`src/rtl/mult_err_pkg.sv`:
```
// Shared types, default widths and the error-magnitude helper for the multiplier sweep.
package mult_err_pkg;

    localparam int unsigned DefOpW  = 8;
    localparam int unsigned DefAccW = 40;

    // abs_diff works on products up to AbsW-1 bits; narrower products are sign-extended in.
    localparam int unsigned AbsW = 33;

    typedef enum logic [1:0] {
        StIdle,
        StRun,
        StDrain,
        StDone
    } state_e;

    function automatic logic [AbsW-1:0] abs_diff(input logic signed [AbsW-2:0] exact,
                                                 input logic signed [AbsW-2:0] approx);
        logic signed [AbsW-1:0] diff;
        diff = AbsW'(approx) - AbsW'(exact);
        return diff[AbsW-1] ? $unsigned(-diff) : $unsigned(diff);
    endfunction

endpackage

```
`src/rtl/mult_err_sweep_ctrl_if.sv`:
```
// Sweep controller <-> multiplier pair / software interface.
// MULT_ERR_MAX_ABS_EN adds the max-|error| result signals.
interface mult_err_sweep_ctrl_if
    import mult_err_pkg::*;
#(
    parameter int unsigned OP_W  = DefOpW,
    parameter int unsigned ACC_W = DefAccW
);
    localparam int unsigned PROD_W = 2 * OP_W;
    localparam int unsigned CNT_W  = 2 * OP_W + 1;

    logic              i_start;
    logic              i_abort;
    logic [OP_W-1:0]   o_a;
    logic [OP_W-1:0]   o_b;
    logic [PROD_W-1:0] i_prod_exact;
    logic [PROD_W-1:0] i_prod_approx;
    logic              o_busy;
    logic              o_done;
    logic [ACC_W-1:0]  o_err_sum;
    logic [PROD_W-1:0] o_max_exact;
    logic [CNT_W-1:0]  o_count;
`ifdef MULT_ERR_MAX_ABS_EN
    logic [PROD_W:0]   o_max_abs_err;
    logic [OP_W-1:0]   o_max_abs_a;
    logic [OP_W-1:0]   o_max_abs_b;
`endif

    modport master (
`ifdef MULT_ERR_MAX_ABS_EN
        output o_max_abs_err, o_max_abs_a, o_max_abs_b,
`endif
        input  i_start, i_abort, i_prod_exact, i_prod_approx,
        output o_a, o_b, o_busy, o_done, o_err_sum, o_max_exact, o_count
    );

    modport slave (
`ifdef MULT_ERR_MAX_ABS_EN
        input  o_max_abs_err, o_max_abs_a, o_max_abs_b,
`endif
        output i_start, i_abort, i_prod_exact, i_prod_approx,
        input  o_a, o_b, o_busy, o_done, o_err_sum, o_max_exact, o_count
    );

endinterface

```
`src/rtl/mult_err_accum.sv`:
```
// Pipeline stage 2: accumulates |approx - exact|, the largest exact product and the pair count.
// With MULT_ERR_MAX_ABS_EN it also tracks the largest |error| and the first operands hitting it.
module mult_err_accum
    import mult_err_pkg::*;
#(
    parameter int unsigned OP_W  = DefOpW,
    parameter int unsigned ACC_W = DefAccW
) (
    input  logic                     i_clk,
    input  logic                     i_rst,
    input  logic                     i_clr,
    input  logic                     i_vld,
    input  logic signed [2*OP_W-1:0] i_exact,
    input  logic signed [2*OP_W-1:0] i_approx,
`ifdef MULT_ERR_MAX_ABS_EN
    input  logic [OP_W-1:0]          i_a,
    input  logic [OP_W-1:0]          i_b,
    output logic [2*OP_W:0]          o_max_abs_err,
    output logic [OP_W-1:0]          o_max_abs_a,
    output logic [OP_W-1:0]          o_max_abs_b,
`endif
    output logic [ACC_W-1:0]         o_err_sum,
    output logic [2*OP_W-1:0]        o_max_exact,
    output logic [2*OP_W:0]          o_count
);
    localparam int unsigned PROD_W = 2 * OP_W;
    localparam int unsigned CNT_W  = 2 * OP_W + 1;

    logic [AbsW-1:0]          abs_w;
    logic [PROD_W:0]          abs_cur;
    logic [ACC_W-1:0]         err_sum_q;
    logic signed [PROD_W-1:0] max_exact_q;
    logic [CNT_W-1:0]         count_q;

    assign abs_w   = abs_diff((AbsW-1)'(i_exact), (AbsW-1)'(i_approx));
    assign abs_cur = (PROD_W+1)'(abs_w);

    always_ff @(posedge i_clk or posedge i_rst) begin
        if (i_rst) begin
            err_sum_q   <= '0;
            max_exact_q <= '0;
            count_q     <= '0;
        end else if (i_clr) begin
            err_sum_q   <= '0;
            max_exact_q <= '0;
            count_q     <= '0;
        end else if (i_vld) begin
            err_sum_q <= err_sum_q + ACC_W'(abs_cur);
            if (i_exact > max_exact_q) begin
                max_exact_q <= i_exact;
            end
            count_q <= count_q + CNT_W'(1);
        end
    end

    assign o_err_sum   = err_sum_q;
    assign o_max_exact = max_exact_q;
    assign o_count     = count_q;

`ifdef MULT_ERR_MAX_ABS_EN
    logic [PROD_W:0] max_abs_q;
    logic [OP_W-1:0] max_abs_a_q;
    logic [OP_W-1:0] max_abs_b_q;

    // Strict compare keeps the operands of the first pair reaching the maximum.
    always_ff @(posedge i_clk or posedge i_rst) begin
        if (i_rst) begin
            max_abs_q   <= '0;
            max_abs_a_q <= '0;
            max_abs_b_q <= '0;
        end else if (i_clr) begin
            max_abs_q   <= '0;
            max_abs_a_q <= '0;
            max_abs_b_q <= '0;
        end else if (i_vld && (abs_cur > max_abs_q)) begin
            max_abs_q   <= abs_cur;
            max_abs_a_q <= i_a;
            max_abs_b_q <= i_b;
        end
    end

    assign o_max_abs_err = max_abs_q;
    assign o_max_abs_a   = max_abs_a_q;
    assign o_max_abs_b   = max_abs_b_q;
`endif

endmodule

```
`src/rtl/mult_err_sweep_ctrl.sv`:
```
// Sweeps every signed operand pair through an external exact/approximate multiplier pair.
// MULT_ERR_MAX_ABS_EN carries operands down the pipeline for max-|error| tracking.
module mult_err_sweep_ctrl
    import mult_err_pkg::*;
#(
    parameter int unsigned OP_W  = DefOpW,
    parameter int unsigned ACC_W = DefAccW
) (
    input logic                   i_clk,
    input logic                   i_rst,
    mult_err_sweep_ctrl_if.master bus
);
    localparam int unsigned PROD_W = 2 * OP_W;

    state_e            state_q, state_d;
    logic [OP_W-1:0]   a_q, b_q;
    logic              pair_vld_q;
    logic              drain_q;
    logic              s1_vld_q;
    logic [PROD_W-1:0] s1_exact_q, s1_approx_q;
    logic              start_ok, run_adv, last_pair;

    // pair_vld_q marks that a_q/b_q hold a pair to be sampled; the first RUN cycle only primes it.
    assign last_pair = pair_vld_q && (a_q == '1) && (b_q == '1);
    assign run_adv   = (state_q == StRun) && (state_d == StRun);

    always_comb begin
        state_d  = state_q;
        start_ok = 1'b0;
        unique case (state_q)
            StIdle, StDone: begin
                if (bus.i_abort) begin
                    state_d = StIdle;
                end else if (bus.i_start) begin
                    state_d  = StRun;
                    start_ok = 1'b1;
                end
            end
            StRun: begin
                if (bus.i_abort) state_d = StIdle;
                else if (last_pair) state_d = StDrain;
            end
            StDrain: begin
                if (bus.i_abort) state_d = StIdle;
                else if (drain_q) state_d = StDone;
            end
            default: state_d = StIdle;
        endcase
    end

    always_ff @(posedge i_clk or posedge i_rst) begin
        if (i_rst) begin
            state_q <= StIdle;
            drain_q <= 1'b0;
        end else begin
            state_q <= state_d;
            drain_q <= (state_q == StDrain) && (state_d == StDrain);
        end
    end

    always_ff @(posedge i_clk or posedge i_rst) begin
        if (i_rst) begin
            a_q         <= '0;
            b_q         <= '0;
            pair_vld_q  <= 1'b0;
            s1_vld_q    <= 1'b0;
            s1_exact_q  <= '0;
            s1_approx_q <= '0;
        end else begin
            if (start_ok) begin
                a_q <= '0;
                b_q <= '0;
            end else if (run_adv && pair_vld_q) begin
                {a_q, b_q} <= {a_q, b_q} + PROD_W'(1);
            end
            pair_vld_q  <= run_adv;
            s1_vld_q    <= (state_q == StRun) && pair_vld_q && !bus.i_abort;
            s1_exact_q  <= bus.i_prod_exact;
            s1_approx_q <= bus.i_prod_approx;
        end
    end

`ifdef MULT_ERR_MAX_ABS_EN
    logic [OP_W-1:0] s1_a_q, s1_b_q;

    always_ff @(posedge i_clk or posedge i_rst) begin
        if (i_rst) begin
            s1_a_q <= '0;
            s1_b_q <= '0;
        end else begin
            s1_a_q <= a_q;
            s1_b_q <= b_q;
        end
    end
`endif

    mult_err_accum #(
        .OP_W  (OP_W),
        .ACC_W (ACC_W)
    ) u_accum (
        .i_clk         (i_clk),
        .i_rst         (i_rst),
        .i_clr         (start_ok),
        .i_vld         (s1_vld_q && !bus.i_abort),
        .i_exact       (s1_exact_q),
        .i_approx      (s1_approx_q),
`ifdef MULT_ERR_MAX_ABS_EN
        .i_a           (s1_a_q),
        .i_b           (s1_b_q),
        .o_max_abs_err (bus.o_max_abs_err),
        .o_max_abs_a   (bus.o_max_abs_a),
        .o_max_abs_b   (bus.o_max_abs_b),
`endif
        .o_err_sum     (bus.o_err_sum),
        .o_max_exact   (bus.o_max_exact),
        .o_count       (bus.o_count)
    );

    assign bus.o_a    = a_q;
    assign bus.o_b    = b_q;
    assign bus.o_busy = (state_q == StRun) || (state_q == StDrain);
    assign bus.o_done = (state_q == StDone);

endmodule

```
`src/flat_wrapper.sv`:
```
// flat-port wrapper written by rule: the top's interface ports become plain ports
module mult_err_sweep_ctrl_flat import mult_err_pkg::*;
#(
    parameter int unsigned OP_W  = DefOpW,
    parameter int unsigned ACC_W = DefAccW
)
  (i_clk, i_rst, bus_i_start, bus_i_abort, bus_i_prod_exact, bus_i_prod_approx, bus_o_a, bus_o_b, bus_o_busy, bus_o_done, bus_o_err_sum, bus_o_max_exact, bus_o_count);
  mult_err_sweep_ctrl_if #(.OP_W(OP_W), .ACC_W(ACC_W)) bus_i ();
  input logic i_clk;
  input logic i_rst;
  input wire logic [$bits(bus_i.i_start)-1:0] bus_i_start;
  input wire logic [$bits(bus_i.i_abort)-1:0] bus_i_abort;
  input wire logic [$bits(bus_i.i_prod_exact)-1:0] bus_i_prod_exact;
  input wire logic [$bits(bus_i.i_prod_approx)-1:0] bus_i_prod_approx;
  output wire logic [$bits(bus_i.o_a)-1:0] bus_o_a;
  output wire logic [$bits(bus_i.o_b)-1:0] bus_o_b;
  output wire logic [$bits(bus_i.o_busy)-1:0] bus_o_busy;
  output wire logic [$bits(bus_i.o_done)-1:0] bus_o_done;
  output wire logic [$bits(bus_i.o_err_sum)-1:0] bus_o_err_sum;
  output wire logic [$bits(bus_i.o_max_exact)-1:0] bus_o_max_exact;
  output wire logic [$bits(bus_i.o_count)-1:0] bus_o_count;
  assign bus_i.i_start = bus_i_start;
  assign bus_i.i_abort = bus_i_abort;
  assign bus_i.i_prod_exact = bus_i_prod_exact;
  assign bus_i.i_prod_approx = bus_i_prod_approx;
  assign bus_o_a = bus_i.o_a;
  assign bus_o_b = bus_i.o_b;
  assign bus_o_busy = bus_i.o_busy;
  assign bus_o_done = bus_i.o_done;
  assign bus_o_err_sum = bus_i.o_err_sum;
  assign bus_o_max_exact = bus_i.o_max_exact;
  assign bus_o_count = bus_i.o_count;
  mult_err_sweep_ctrl #(.OP_W(OP_W), .ACC_W(ACC_W)) u_core (.i_clk(i_clk), .i_rst(i_rst), .bus(bus_i));
endmodule
```
`config.mk`:
```
export PLATFORM = ihp-sg13g2
export DESIGN_NAME = mult_err_sweep_ctrl_flat
export DESIGN_NICKNAME = d
export VERILOG_FILES = /design/src/rtl/mult_err_pkg.sv /design/src/rtl/mult_err_sweep_ctrl_if.sv /design/src/rtl/mult_err_accum.sv /design/src/rtl/mult_err_sweep_ctrl.sv /design/src/flat_wrapper.sv
export SDC_FILE = /design/constraint.sdc
export NUM_CORES = 1
export LEC_CHECK = 0
export ABC_AREA = 1
export BUFFER_PORTS_ARGS = -buffer_cell sg13g2_buf_2
export CORE_MARGIN = 20
export CORE_UTILIZATION = 42
export CTS_BUF_LIST = sg13g2_buf_2 sg13g2_buf_4 sg13g2_buf_8
export CTS_CLUSTER_DIAMETER = 150
export DETAILED_ROUTE_END_ITERATION = 6
export GPL_ROUTABILITY_DRIVEN = 0
export GPL_TIMING_DRIVEN = 0
export HOLD_SLACK_MARGIN = 0.1
export PLACE_DENSITY = 0.77
export SYNTH_ARGS = -nofsm -noshare
export SYNTH_HDL_FRONTEND = slang
export SYNTH_SLANG_ARGS = --single-unit
```
`constraint.sdc`:
```
create_clock -name i_clk -period 2.9 [get_ports i_clk]
set_clock_uncertainty 0.05 [all_clocks]
set_input_delay 0.58 -clock i_clk [delete_from_list [all_inputs] [get_ports i_clk]]
set_output_delay 0.58 -clock i_clk [all_outputs]
set_load 0.01 [all_outputs]
```
==> flow_metrics.py <==
metrics = {
    "timing": {
        "slew_viol_final": 0,
        "post-route-min-period_ns": 3.82,
        "rsz0062_at_grt": "true",
        "clock.fmax_mhz": 262,
        "fin_ws_ns": -0.919,
        "finalSetupViolations": 31,
        "slew-limit-headroom_pct": 82.6,
        "drv_fanout": 1,
        "whs_ns": 0.235,
        "fin_crit_sh_pct": 132,
        "tightest_slew_ns": 0.436,
        "hold_viol": 0,
    },
    "critical_path": {
        "critical_path_class": "reg2reg",
        "cp-start-kind": "register",
        "worst_ep_required_time_ns": 3.02,
        "r2r_start": "u_core.s1_approx_q[0]",
        "worstPathArrival_ns": 3.94,
        "cpMostUsedCell": "nand2_2",
        "cp-end-kind": "register",
        "worstRegToRegCells": 37,
        "rrSetupSlack_ns": -0.92,
        "cp_max_fo": 4,
        "slowest_delay_ns": 0.17,
        "r2r-end": "u_core.u_accum.o_err_sum[36]",
        "crit_slowest_cell": "dfrbpq_1",
    },
    "floorplan": {
        "die-area_mm2": 0.0457,
        "initial_utilization_pct": 43.1,
        "tap_cells": 0,
        "io_pins": 127,
        "die_h_um": 214,
        "die_w_um": 214,
        "rows": 45,
        "coreArea_mm2": 0.0295,
    },
    "synthesis": {
        "yosysWarnings": 1,
        "ys_top_cells_by_area": "dfrbpq_1 49%, o21ai_1 7.1%, nand2_1 6.5%",
        "netlist_instances": 898,
        "synth.most_common_cell": "inv_1",
        "syn_nets": 934,
        "yosys.area.top_type": "dfrbpq_1",
        "synthFlopType": "dfrbpq_1",
        "yosysTopAreaCellShare_pct": 48.6,
        "yosysUniqueCellTypes": 33,
        "avgSynthCellArea_um2": 14.1,
        "ys_ff_latch": 126,
        "ys_seq_area_share_pct": 48.6,
        "synth_area_mm2": 0.0127,
        "yosys-top-cells-count": "141 x inv_1, 126 x dfrbpq_1, 114 x nand2_1, 99 x o21ai_1, 98 x nor2_1",
    },
    "routing": {
        "drtIter0Drc": 299,
        "totalWireLength_um": 31200,
        "wl_per_cell_um": 24.1,
        "ant_nets": 0,
        "via_per_inst": 5.66,
        "route.detailed.drc": 0,
        "drt_pre_antenna_iters": 5,
        "num_vias": 7336,
    },
    "cells_and_area": {
        "post-route-util_pct": 57.6,
        "nets": 1331,
        "area_growth_pct": 33.8,
        "instances_no_fill": 1295,
        "final_area_mm2": 0.0170,
        "antennaDiodeCount": 0,
        "drive_gt1_share_pct": 23.6,
    },
    "clock_tree": {
        "cts_root_buffer": "buf_8",
        "path_clk_slew_ns": 0.02,
        "numClockSinks": 126,
        "htreeDepth": 5,
        "cts_tree": "built",
        "cts_hold_buf": 0,
        "cts.path.max_buffers": 3,
        "cts_buffers": 49,
        "worstSkewPairLatency_ns": 0.30,
    },
    "global_route": {
        "grt_pass1_wl_um": 47100,
        "antenna_found_initial": 0,
        "grt_pass1_vias": 7064,
        "overflow": 0,
        "grt_use_metal4_pct": 0.225,
        "grt_util_metal3_pct": 13.4,
        "track_usage_pct": 9.03,
        "grt_busiest_layer": "Metal2",
        "use_metal2_pct": 23.7,
        "grt_max_degree": 17,
    },
    "status": {
        "status": "complete, but fails checks",
        "violations": "fanout limit, setup timing",
    },
    "power_and_ir_drop": {
        "leakagePower_nw": 898,
        "powerDensity_mw_per_mm2": 291,
        "ir_drop_uv": 5230,
    },
    "placement": {
        "dp.cells": 1061,
        "place_area_mm2": 0.0141,
        "dpl.hpwl_um": 21600,
        "port_buffers": 126,
        "pre_cts_slack_ns": -0.962,
    },
    "min_path": {
        "whs_path_depth": 1,
        "hold-path-endpoint": "u_core.u_accum.o_count[16]",
        "worstHoldPathType": "reg2reg",
        "worstHoldStart": "u_core.u_accum.o_count[16]",
    },
    "flow_run": {
        "drv_cap": 0,
    },
}
## what timing repair did
action,4_1_cts,5_1_grt
setup buffers,168,58
resized for setup,33,49
pin swaps,28,28
hold endpoints to repair,0,0
setup endpoints to repair,28,37
## metrics by stage
step / total power, mW / setup TNS, ns
floorplan: 2.78 / -3.39
global placement: 2.89 / -12.46
detailed placement: 2.91 / -18.69
CTS: 4.85 / -13.44
global route: 5.11 / -29.76
finish: 4.94 / -20.44
## registers in the layout, indices dropped and copies added (netlist names)
register / cells
u_core.state_q: 2
u_core.bus.o_b: 8
u_core.s1_approx_q: 16
u_core.u_accum.o_max_exact: 16
u_core.pair_vld_q: 1
u_core.u_accum.o_err_sum: 40
u_core.u_accum.o_count: 17
u_core.drain_q: 1
u_core.s1_vld_q: 1
u_core.bus.o_a: 8
u_core.s1_exact_q: 16
## critical path, delay by kind of cell (launching register included)
family | cells | cell delay, ns
compound gates | 4 | 0.49
xor+xnor | 2 | 0.28
flops | 1 | 0.17
buf+inv | 9 | 0.68
simple gates | 22 | 2.03
## routing by layer
metal / vias up / share of wire (%) / routed length, um
Metal5: - / 0 / 0
Metal4: 0 / 4.3 / 1350
Metal3: 229 / 41 / 12900
Metal2: 3331 / 54 / 17000
Metal1: 3776 / - / -
## power by group
| part | internal, mW | switching [mW] |
|---|---|---|
| Combinational | 0.307 | 0.379 |
| Sequential | 2.40 | 0.0269 |
| Clock | 1.23 | 0.584 |
## cell usage in the layout (no fill, tap or decap), types with 10 or more instances in the layout
master,Yosys,final
a21oi_1,45,34
a21oi_2,3,14
buf_1,16,218
buf_2,1,139
buf_8,0,53
dfrbpq_1,126,123
inv_1,141,135
inv_2,3,10
nand2_1,114,101
nand2_2,28,41
nand2b_1,24,24
nand3_1,37,37
nor2_1,98,85
nor2_2,6,19
nor2b_1,22,19
nor3_1,42,33
nor3_2,3,12
o21ai_1,99,99
xnor2_1,24,24
xor2_1,16,16
## how the worst max path moves through the flow
stage | start | endpoint | cells past startpoint
final | u_core.s1_approx_q[0] | u_core.u_accum.o_err_sum[36] | 37
after global routing | u_core.s1_approx_q[0] | u_core.u_accum.o_err_sum[2] | 54
after CTS | u_core.s1_exact_q[3] | u_core.u_accum.o_err_sum[34] | 45
after detailed placement | u_core.s1_exact_q[3] | u_core.u_accum.o_err_sum[39] | 42
after global placement | u_core.s1_exact_q[0] | u_core.u_accum.o_err_sum[33] | 46
after floorplan | u_core.s1_exact_q[3] | u_core.u_accum.o_err_sum[34] | 47
## final cells by class
type,instances,area (um^2)
Buffer,19,163
Clock buffer,49,1160
Clock inverter,2,10.9
Fill cell,1558,12500
Inverter,145,818
Multi-Input combinational cell,608,5800
Sequential cell,126,6180
Timing Repair Buffer,346,2860
## logic make-up (layout without fill, tap and decap cells)
| family | Yosys count | in the layout | synth area share (%) |
|---|---|---|---|
| buffers and inverters | 164 | 561 | 7.52 |
| AO/OA/AOI/OAI | 159 | 159 | 11.8 |
| XOR/XNOR | 40 | 40 | 4.57 |
| AND/OR/NAND/NOR | 409 | 409 | 27.5 |
| flip-flops | 126 | 126 | 48.6 |
No activity file was read; power rests on OpenSTA's default activity.
